`src/rtl/platform_pkg.sv`:
```
// yarc platform constants for the machine timer window, plus the byte-lane merge
// shared by every writable register.
package platform_pkg;
  localparam logic [31:0] MTIMER_BASE_ADDR = 32'h0200_4000;
  localparam logic [31:0] MTIMER_MASK      = 32'hFFFF_FFE0;

  localparam logic [4:0] MTIME_LO_OFF    = 5'h00;
  localparam logic [4:0] MTIME_HI_OFF    = 5'h04;
  localparam logic [4:0] MTIMECMP_LO_OFF = 5'h08;
  localparam logic [4:0] MTIMECMP_HI_OFF = 5'h0C;
  localparam logic [4:0] CTRL_OFF        = 5'h10;

  localparam int CTRL_EN_BIT = 31;

  function automatic logic [31:0] byte_merge(input logic [31:0] old_v,
                                             input logic [31:0] new_v,
                                             input logic [3:0]  sel);
    logic [31:0] r;
    for (int b = 0; b < 4; b++)
      r[8*b +: 8] = sel[b] ? new_v[8*b +: 8] : old_v[8*b +: 8];
    return r;
  endfunction
endpackage

```
`src/rtl/wishbone_if.sv`:
```
// Wishbone pipelined bus, 32-bit data with byte selects.
interface wishbone_if;
  logic        cyc;
  logic        stb;
  logic        we;
  logic [31:0] adr;
  logic [3:0]  sel;
  logic [31:0] wdata;
  logic [31:0] rdata;
  logic        ack;
  logic        stall;

  modport SLAVE  (input cyc, stb, we, adr, sel, wdata, output rdata, ack, stall);
  modport MASTER (output cyc, stb, we, adr, sel, wdata, input rdata, ack, stall);
endinterface

```
`src/rtl/mtimer_prescaler.sv`:
```
// Divides the core clock into mtime ticks: one tick every reload_i+1 enabled cycles.
module mtimer_prescaler #(
  parameter int W = 16
) (
  input  logic         clk_i,
  input  logic         rst_i,
  input  logic         en_i,
  input  logic [W-1:0] reload_i,
  input  logic         clear_i,
  output logic         tick_o
);
  logic [W-1:0] r_cnt;

  assign tick_o = en_i && (r_cnt == reload_i);

  always_ff @(posedge clk_i or posedge rst_i) begin
    if (rst_i)        r_cnt <= '0;
    else if (clear_i) r_cnt <= '0;
    else if (en_i)    r_cnt <= tick_o ? '0 : r_cnt + 1'b1;
  end
endmodule

```
`src/rtl/wb_mtimer.sv`:
```
// RISC-V machine timer (mtime/mtimecmp) as a Wishbone pipelined slave; drives the
// core's timer interrupt.
module wb_mtimer
  import platform_pkg::*;
#(
  parameter int PRESCALE_RST = 0,
  parameter int PRESCALE_W   = 16
) (
  input  logic         clk_i,
  input  logic         rst_i,
  wishbone_if.SLAVE    wb_if,
  output logic         irq_timer_o
);
  logic [63:0]           r_mtime;
  logic [63:0]           r_cmp;
  logic                  r_en;
  logic [PRESCALE_W-1:0] r_prescale;
  logic                  r_ack;
  logic [31:0]           r_rdata;
  logic                  r_irq;

  logic        w_acc, w_wr, w_tick, w_ack;
  logic [4:0]  w_off;
  logic [31:0] w_ctrl, w_ctrl_new, w_rd, w_merge;
  logic        w_unused;

  assign w_acc    = wb_if.cyc & wb_if.stb;
  // sel=0 is acked but must not touch any state, including the prescale counter
  assign w_wr     = w_acc & wb_if.we & (|wb_if.sel);
  assign w_off    = {wb_if.adr[4:2], 2'b00};
  assign w_unused = ^{wb_if.adr[31:5], wb_if.adr[1:0]};

  always_comb begin
    w_ctrl                   = '0;
    w_ctrl[CTRL_EN_BIT]      = r_en;
    w_ctrl[PRESCALE_W-1:0]   = r_prescale;
  end

  assign w_ctrl_new = byte_merge(w_ctrl, wb_if.wdata, wb_if.sel);

  always_comb begin
    w_rd    = '0;
    w_merge = '0;
    case (w_off)
      MTIME_LO_OFF:    begin w_rd = r_mtime[31:0];  w_merge = byte_merge(r_mtime[31:0],  wb_if.wdata, wb_if.sel); end
      MTIME_HI_OFF:    begin w_rd = r_mtime[63:32]; w_merge = byte_merge(r_mtime[63:32], wb_if.wdata, wb_if.sel); end
      MTIMECMP_LO_OFF: begin w_rd = r_cmp[31:0];    w_merge = byte_merge(r_cmp[31:0],    wb_if.wdata, wb_if.sel); end
      MTIMECMP_HI_OFF: begin w_rd = r_cmp[63:32];   w_merge = byte_merge(r_cmp[63:32],   wb_if.wdata, wb_if.sel); end
      CTRL_OFF:        w_rd = w_ctrl;
      default:         w_rd = '0;
    endcase
  end

  mtimer_prescaler #(.W(PRESCALE_W)) u_presc (
    .clk_i    (clk_i),
    .rst_i    (rst_i),
    .en_i     (r_en),
    .reload_i (r_prescale),
    .clear_i  (w_wr && (w_off == CTRL_OFF)),
    .tick_o   (w_tick)
  );

  always_ff @(posedge clk_i or posedge rst_i) begin
    if (rst_i) begin
      r_mtime    <= '0;
      r_cmp      <= '1;
      r_en       <= 1'b1;
      r_prescale <= PRESCALE_W'(PRESCALE_RST);
      r_ack      <= 1'b0;
      r_rdata    <= '0;
      r_irq      <= 1'b0;
    end else begin
      r_ack   <= w_acc;
      r_rdata <= w_acc ? w_rd : '0;
      // compare on the registered values: a write or tick shows up one edge later
      r_irq   <= (r_mtime >= r_cmp);
      // a software write to either mtime half wins over that cycle's tick
      if (w_wr && w_off == MTIME_LO_OFF)      r_mtime[31:0]  <= w_merge;
      else if (w_wr && w_off == MTIME_HI_OFF) r_mtime[63:32] <= w_merge;
      else if (w_tick)                        r_mtime        <= r_mtime + 64'd1;
      if (w_wr && w_off == MTIMECMP_LO_OFF) r_cmp[31:0]  <= w_merge;
      if (w_wr && w_off == MTIMECMP_HI_OFF) r_cmp[63:32] <= w_merge;
      if (w_wr && w_off == CTRL_OFF) begin
        r_en       <= w_ctrl_new[CTRL_EN_BIT];
        r_prescale <= w_ctrl_new[PRESCALE_W-1:0];
      end
    end
  end

  assign w_ack       = r_ack & wb_if.cyc;
  assign wb_if.ack   = w_ack;
  assign wb_if.rdata = w_ack ? r_rdata : 32'h0;
  assign wb_if.stall = 1'b0;
  assign irq_timer_o = r_irq;
endmodule

```
`src/flat_wrapper.sv`:
```
// flat-port wrapper written by rule: the top's interface ports become plain ports
module wb_mtimer_flat import platform_pkg::*;
#(
  parameter int PRESCALE_RST = 0,
  parameter int PRESCALE_W   = 16
)
  (clk_i, rst_i, irq_timer_o, wb_if_cyc, wb_if_stb, wb_if_we, wb_if_adr, wb_if_sel, wb_if_wdata, wb_if_rdata, wb_if_ack, wb_if_stall);
  wishbone_if wb_if_i ();
  input  logic clk_i;
  input  logic rst_i;
  output logic irq_timer_o;
  input wire logic [$bits(wb_if_i.cyc)-1:0] wb_if_cyc;
  input wire logic [$bits(wb_if_i.stb)-1:0] wb_if_stb;
  input wire logic [$bits(wb_if_i.we)-1:0] wb_if_we;
  input wire logic [$bits(wb_if_i.adr)-1:0] wb_if_adr;
  input wire logic [$bits(wb_if_i.sel)-1:0] wb_if_sel;
  input wire logic [$bits(wb_if_i.wdata)-1:0] wb_if_wdata;
  output wire logic [$bits(wb_if_i.rdata)-1:0] wb_if_rdata;
  output wire logic [$bits(wb_if_i.ack)-1:0] wb_if_ack;
  output wire logic [$bits(wb_if_i.stall)-1:0] wb_if_stall;
  assign wb_if_i.cyc = wb_if_cyc;
  assign wb_if_i.stb = wb_if_stb;
  assign wb_if_i.we = wb_if_we;
  assign wb_if_i.adr = wb_if_adr;
  assign wb_if_i.sel = wb_if_sel;
  assign wb_if_i.wdata = wb_if_wdata;
  assign wb_if_rdata = wb_if_i.rdata;
  assign wb_if_ack = wb_if_i.ack;
  assign wb_if_stall = wb_if_i.stall;
  wb_mtimer #(.PRESCALE_RST(PRESCALE_RST), .PRESCALE_W(PRESCALE_W)) u_core (.clk_i(clk_i), .rst_i(rst_i), .wb_if(wb_if_i), .irq_timer_o(irq_timer_o));
endmodule
```
`config.mk`:
```
export PLATFORM = asap7
export DESIGN_NAME = wb_mtimer_flat
export DESIGN_NICKNAME = d
export VERILOG_FILES = /design/src/rtl/platform_pkg.sv /design/src/rtl/wishbone_if.sv /design/src/rtl/mtimer_prescaler.sv /design/src/rtl/wb_mtimer.sv /design/src/flat_wrapper.sv
export SDC_FILE = /design/constraint.sdc
export NUM_CORES = 1
export LEC_CHECK = 0
export BUFFER_PORTS_ARGS = -buffer_cell BUFx2_ASAP7_75t_R
export CAP_MARGIN = 20
export CORE_MARGIN = 2.5
export CORE_UTILIZATION = 45
export CORNER = TC
export DETAILED_ROUTE_END_ITERATION = 8
export PLACE_DENSITY = 0.74
export REMOVE_ABC_BUFFERS = 1
export SETUP_SLACK_MARGIN = 10.0
export SYNTH_ARGS = -nofsm -noshare
export SYNTH_HDL_FRONTEND = slang
export SYNTH_SLANG_ARGS = --single-unit
export TNS_END_PERCENT = 100
```
`constraint.sdc`:
```
# times in ps, capacitances in fF
create_clock -name clk_i -period 1080 [get_ports clk_i]
set_input_delay 108 -clock clk_i [delete_from_list [all_inputs] [get_ports clk_i]]
set_output_delay 108 -clock clk_i [all_outputs]
set_load 5 [all_outputs]
```
==> results.yml, run 1 <==
floorplanning:
  rows: 76
  dieWidth_microns: 25.7
  io_pins: 108
  coreArea_sq_um: 424
  die_area_sq_um: 662
  initial_core_util_pct: 45.6
  dieHeight_microns: 25.7
clock_network:
  numCtsBuffers: 17
  path_clk_slew_ps: 17
  cts_tree: "built"
  post-cts-setup-buffers: 0
  hold_buffers: 0
  clock_path_buffers: 2
  cts_root_buf: "BUFx4"
  htreeDepth: 4
  ctsResizeCount: 0
  clk_latency_ps: 91
  clock-sinks: 195
outcome:
  violations: "slew limit"
  outcome: "finished with violations"
drt:
  drc_errors: 0
  ant_nets: 0
  drt_iter0_markers: 418
  firstDrtPassIters: 4
  wire_per_inst_microns: 2.88
  route.vias.total: 15300
  wirelength_mm: 5.08
  via_per_inst: 8.68
critical_path:
  r2r_setup_slack_ps: 520
  arrival_ps: 768
  required_ps: 1158
  reg2regPathDepth: 7
  startpoint: "wb_if_cyc"
  r2r_end: "u_core.r_mtime[60]"
  crit_end: "u_core.r_mtime[61]"
  r2r_start: "u_core.r_mtime[1]"
  cp-end-kind: "register"
  worst-path-max-fanout: 28
  start_kind: "input port"
  critical_path_class: "in -> reg"
placed_design:
  dp.cells: 1731
  io_buffers: 77
  dp_hpwl_mm: 3.59
  place.gp.congestion: 0.583
layout:
  finalNetCount: 1671
  drive_above_1_share_pct: 25.0
  syn_to_final_growth_pct: 8.78
  layoutNonFillerInstCount: 1763
  layout_common_cells: "195 x DFFASRHQNx1, 195 x TIEHIx1, 150 x AO21x1, 138 x NOR2x1, 99 x INVx1"
  n_antenna_cell: 0
flow_run:
  cap_violations: 0
power:
  power_leakage_nw: 150
  p_per_area_mw_per_mm2: 2850
  ir_drop_mv: 1.35
timing:
  hold_viol: 0
  slew_headroom_pct: -1.83
  fmax_mhz: 1450
  post-route-min-period_ps: 690
  fin_hold_ws_ps: 39.2
  slew_violations: 15
  min_period_over_period_pct: 63.9
  setup-tns-final_ps: 0
  fin_skew_ps: 6.72
  rsz0062_at_grt: "no"
  setup_viol: 0
  tightest_slew_ps: 326
synthesis:
  syn_inst: 1403
  synth_compound_area_share_pct: 28.5
  synth-simple-area-share_pct: 21.8
  ys_seq_area_share_pct: 38.2
  synthAdderAreaFrac_pct: 0.678
  ys_types: 40
  ys.flop_type: "DFFASRHQNx1"
  ys_warn_count: 1
  synth_async_sr_flop_share_pct: 100
  synth_comb_area_leader: "compound AO/OA/AOI/OAI gates"
  synth_xor_area_share_pct: 4.48
  syn-cell-area_sq_um: 193
  synth-seq-cells: 195
  avgSynthCellArea_sq_um: 0.138
global_routing:
  overflow: 0
  grt_max_degree: 111
  grt_pass1_vias: 13000
  grt_use_total_pct: 8.96
  grt_pass1_wl_mm: 7.61
min_path:
  hold_path.class: "in -> async"
area by class of cell:
type,count,area (sq um)
Clock inverter,10,0.846
Tap cell,152,4.43
Fill cell,2177,214
Tie cell,196,8.57
Clock buffer,22,4.33
Timing Repair Buffer,89,6.78
Multi-Input combinational cell,999,107
Inverter,100,4.42
Sequential cell,195,73.9
synth_stat cells, drive strengths merged (35+ instances only):
master,instances,area share (%)
XNOR2,35,2.9
OAI21,35,2.1
INV,100,2.3
OR4,37,2.0
OAI22,43,3.2
OA21,68,3.6
DFFASRHQN,195,38
NAND2,40,1.8
OA211,48,2.9
BUF,107,4.1
AO22,35,2.4
OR2,43,1.9
NOR2,138,6.2
AO21,150,6.8
OR3,86,3.9
worst min-delay path by stage:
stage | start | to | slack (ps) | cells past startpoint
final | rst_i | u_core.r_rdata[12] | 39 | 2
after global routing | wb_if_wdata[6] | u_core.r_prescale[6] | 36 | 2
after CTS | wb_if_wdata[1] | u_core.r_prescale[1] | 37 | 2
after detailed placement | u_core.r_mtime[31] | u_core.r_mtime[31] | 68 | 1
after global placement | u_core.r_mtime[31] | u_core.r_mtime[31] | 68 | 1
after floorplan | u_core.r_mtime[31] | u_core.r_mtime[31] | 63 | 1
critical path: stages:
cell,delay (ps)
BUFx2,18
NAND2x1,75
INVx1,99
AND3x1,89
NAND2x1,152
OA21x2,99
NAND2x1,46
OA211x2,43
cell families (layout without fill, tap and decap cells):
group	count (synthesis)	after routing
compound gates	478	478
simple gates	457	457
buf+inv	207	221
flops	195	195
xor+xnor	54	54
fa+ha+maj	10	10
other cells	2	196
where the power goes:
part / switching (mW) / internal [mW] / leakage (nW)
sequential: 0.0501 / 0.211 / 33.5
clock: 0.0829 / 0.0868 / 7.40
combinational: 0.0732 / 0.0958 / 110
metrics by stage:
step	power (mW)	instance area (sq um)	utilization, %	setup slack, ps
finish	0.600	210	49.6	390
detailed placement	0.432	205	48.4	333
global placement	0.429	205	48.4	335
floorplan	0.404	194	-	121
global route	0.616	210	49.6	394
CTS	0.599	210	49.6	422
per-layer routing:
layer	vias to the layer above	routed length, microns	track usage, %
M3	1363	2510	17.9
M6	0	3	0
M4	117	679	2.43
M5	6	169	2.63
M7	-	0	0
M1	5261	-	-
M2	8558	1720	20.7
sequential cells by signal, indices dropped and copies added, names as in the netlist:
signal / cells
u_core.irq_timer_o: 1
u_core.r_ack: 1
u_core.r_cmp: 64
u_core.r_en: 1
u_core.r_mtime: 64
u_core.r_prescale: 16
u_core.r_rdata: 32
u_core.u_presc.r_cnt: 16
Note: power is estimated with default switching activity, not from simulation.
==> run 2: changes to the inputs <==
ABC_AREA = 1   (was default)
clock period = 670 ps   (was 1080 ps; I/O delays follow)
==> run 2 against run 1 <==
Compared with the run above:
- the run now ends clean
- combinational power grew to 2.6 times the previous value
- die area grew 14%
- synthesized cell count grew 28%
- global-route usage shrank 0.37 points
- register-to-register slack lost 260 ps
- setup slack lost 190 ps
- cell count grew 23%
- via count grew 7.8%
- clock power grew 110%
- critical path type unchanged
- largest cell class unchanged
- largest power group is now combinational cells
==> results.yml, run 2 <==
power:
  power_leakage_nw: 174
  p_total_mw: 1.21
  p_per_area_mw_per_mm2: 4930
  ir_drop_mv: 2.94
synthesis:
  ys_seq_area_share_pct: 32.6
  synth-seq-cells: 195
  synth_top_area_share_pct: 32.6
  synth_area_leaders: "DFFASRHQNx1 33%, NOR2x1 9.3%, NAND2x1 8.2%"
  syn-cell-area_sq_um: 226
  ys.flop_type: "DFFASRHQNx1"
  synth_common_cells: "241 x NOR2x1, 224 x INVx1, 213 x NAND2x1"
  syn_inst: 1797
  synth_top_cell_by_area: "DFFASRHQNx1"
  ys_warn_count: 1
  synth_most_common_cell: "NOR2x1"
  ys_types: 41
  avgSynthCellArea_sq_um: 0.126
  synth_async_sr_flop_share_pct: 100
timing:
  tightest_slew_ps: 258
  slew_headroom_pct: 19.3
  post-route-min-period_ps: 465
  setup-tns-final_ps: 0
  fmax_mhz: 2150
  rsz0062_at_grt: "no"
  fin_skew_ps: 10.9
  hold_viol: 0
  setup_viol: 0
  slew_violations: 0
  fin_hold_ws_ps: 6.11
  min_period_over_period_pct: 69.4
drt:
  drc_errors: 0
  wl_m3_mm: 2.81
  wl_m4_microns: 557
  wirelength_mm: 5.40
  firstDrtPassIters: 4
  drt_iter0_markers: 288
  ant_nets: 0
  via_per_inst: 7.58
  wire_per_inst_microns: 2.48
  route.vias.total: 16500
  wl_m2_mm: 1.86
outcome:
  outcome: "completed"
clock_network:
  clock_path_buffers: 2
  htreeDepth: 4
  numCtsBuffers: 17
  clk_latency_ps: 85
  ctsResizeCount: 0
  clock-sinks: 195
  post-cts-setup-buffers: 0
  cts_root_buf: "BUFx8"
  hold_buffers: 0
  path_clk_slew_ps: 16
  cts_tree: "built"
layout:
  fillers: 2524
  multi_input_area_sq_um: 133
  n_antenna_cell: 0
  drive_above_1_share_pct: 18.2
  layoutNonFillerInstCount: 2177
  layout_commonest_cell: "NOR2x1"
  syn_to_final_growth_pct: 8.45
  reg_top3: "u_core.r_cmp x64, u_core.r_mtime x64, u_core.r_rdata x32"
  seqCellArea_sq_um: 73.9
  layout_common_cells: "241 x NOR2x1, 223 x INVx1, 213 x NAND2x1, 195 x DFFASRHQNx1, 195 x TIEHIx1"
  finish.utilization_pct: 49.6
  finalNetCount: 2073
global_routing:
  grt_pass1_vias: 14800
  grt_pass1_wl_mm: 8.28
  overflow: 0
  grt_use_total_pct: 8.60
  grt_max_degree: 82
critical_path:
  cpMostUsedCell: "BUFx3"
  critical-path-top-delay-family: "buffers and inverters"
  worst-path-buf-inv: 5
  worst-path-max-fanout: 45
  arrival_ps: 518
  startpoint: "wb_if_adr[4]"
  slowest_stage: "BUFx3"
  required_ps: 723
  critical_path_class: "in -> reg"
  cp-end-kind: "register"
  slowest_delay_ps: 91
  r2r_start: "u_core.u_presc.r_cnt[5]"
  start_kind: "input port"
  worstPathCellList: "BUFx2, INVx2, AND3x1, AND3x4, BUFx3, AOI21x1, BUFx3, INVx1, NAND2x1, OAI21x1"
placed_design:
  dp.cells: 2145
  dp_hpwl_mm: 4.08
  io_buffers: 77
  place.gp.congestion: 0.588
flow_run:
  cap_violations: 0
floorplanning:
  io_pins: 108
  rows: 82
  initial_core_util_pct: 45.7
  dieWidth_microns: 27.4
  coreArea_sq_um: 495
  dieHeight_microns: 27.4
  die_area_sq_um: 753
min_path:
  hold_path.class: "in -> reg"
  holdCritStartpoint: "wb_if_wdata[13]"
[run 2: cell count changes in the layout (fill, tap and decap cells not counted), moves of 44 or more]
cell and delta:
NAND2x1 +173, OAI21x1 +121, AND3x1 +54, AO21x1 -44
AOI21x1 +89, OR3x1 -78, NOR2x1 +103, INVx1 +124
OA211x2 -48
[run 2: cell type report]
cell class,count,share of cell area (%)
clock inverters,15,0.956
tie cells,196,3.49
well taps,164,1.95
inverters,235,4.28
flip-flops and latches,195,30.1
multi-input cells,1259,54.0
repair buffers,96,3.03
clock buffers,17,2.16
[run 2: worst paths after layout]
path,end,slack [ps],cells past startpoint
setup / recovery,u_core.r_mtime[31],205,10
min in group asynchronous,u_core.r_rdata[31],11,2
setup reg to reg,u_core.r_mtime[59],257,10
max in group asynchronous,u_core.r_cmp[13],437,3
hold / removal,u_core.r_prescale[13],6,2
hold reg to reg,u_core.r_rdata[11],76,2
[run 2: metal layers]
layer | vias up | track usage [%] | part of all wire (%)
M1 | 6009 | - | -
M6 | 0 | 0 | 0.019
M5 | 2 | 2.38 | 3.2
M3 | 1097 | 18.4 | 52
M7 | - | 0 | 0
M2 | 9271 | 19.2 | 34
M4 | 116 | 1.51 | 10
[run 2: report_power, final]
part           switching, mW  internal (mW)
sequential            0.0803          0.346
clock                  0.167          0.185
combinational          0.234          0.198
total                  0.481          0.729
[run 2: stage by stage]
stage | instance area (sq um) | setup slack, ps
after floorplan | 226 | -248
after global placement | 238 | 130
after detailed placement | 238 | 125
after CTS | 246 | 208
after global routing | 246 | 191
final | 246 | 205
[run 2: cells by family after synthesis]
family | after synthesis | synth area share [%]
buffers and inverters | 341 | 8.72
adders and majority gates | 24 | 1.39
xor gates and xnor gates | 63 | 4.47
and+or+nand+nor | 692 | 29.0
AOI/OAI and AO/OA | 480 | 23.7
other | 2 | 0.0386
DFF | 195 | 32.6
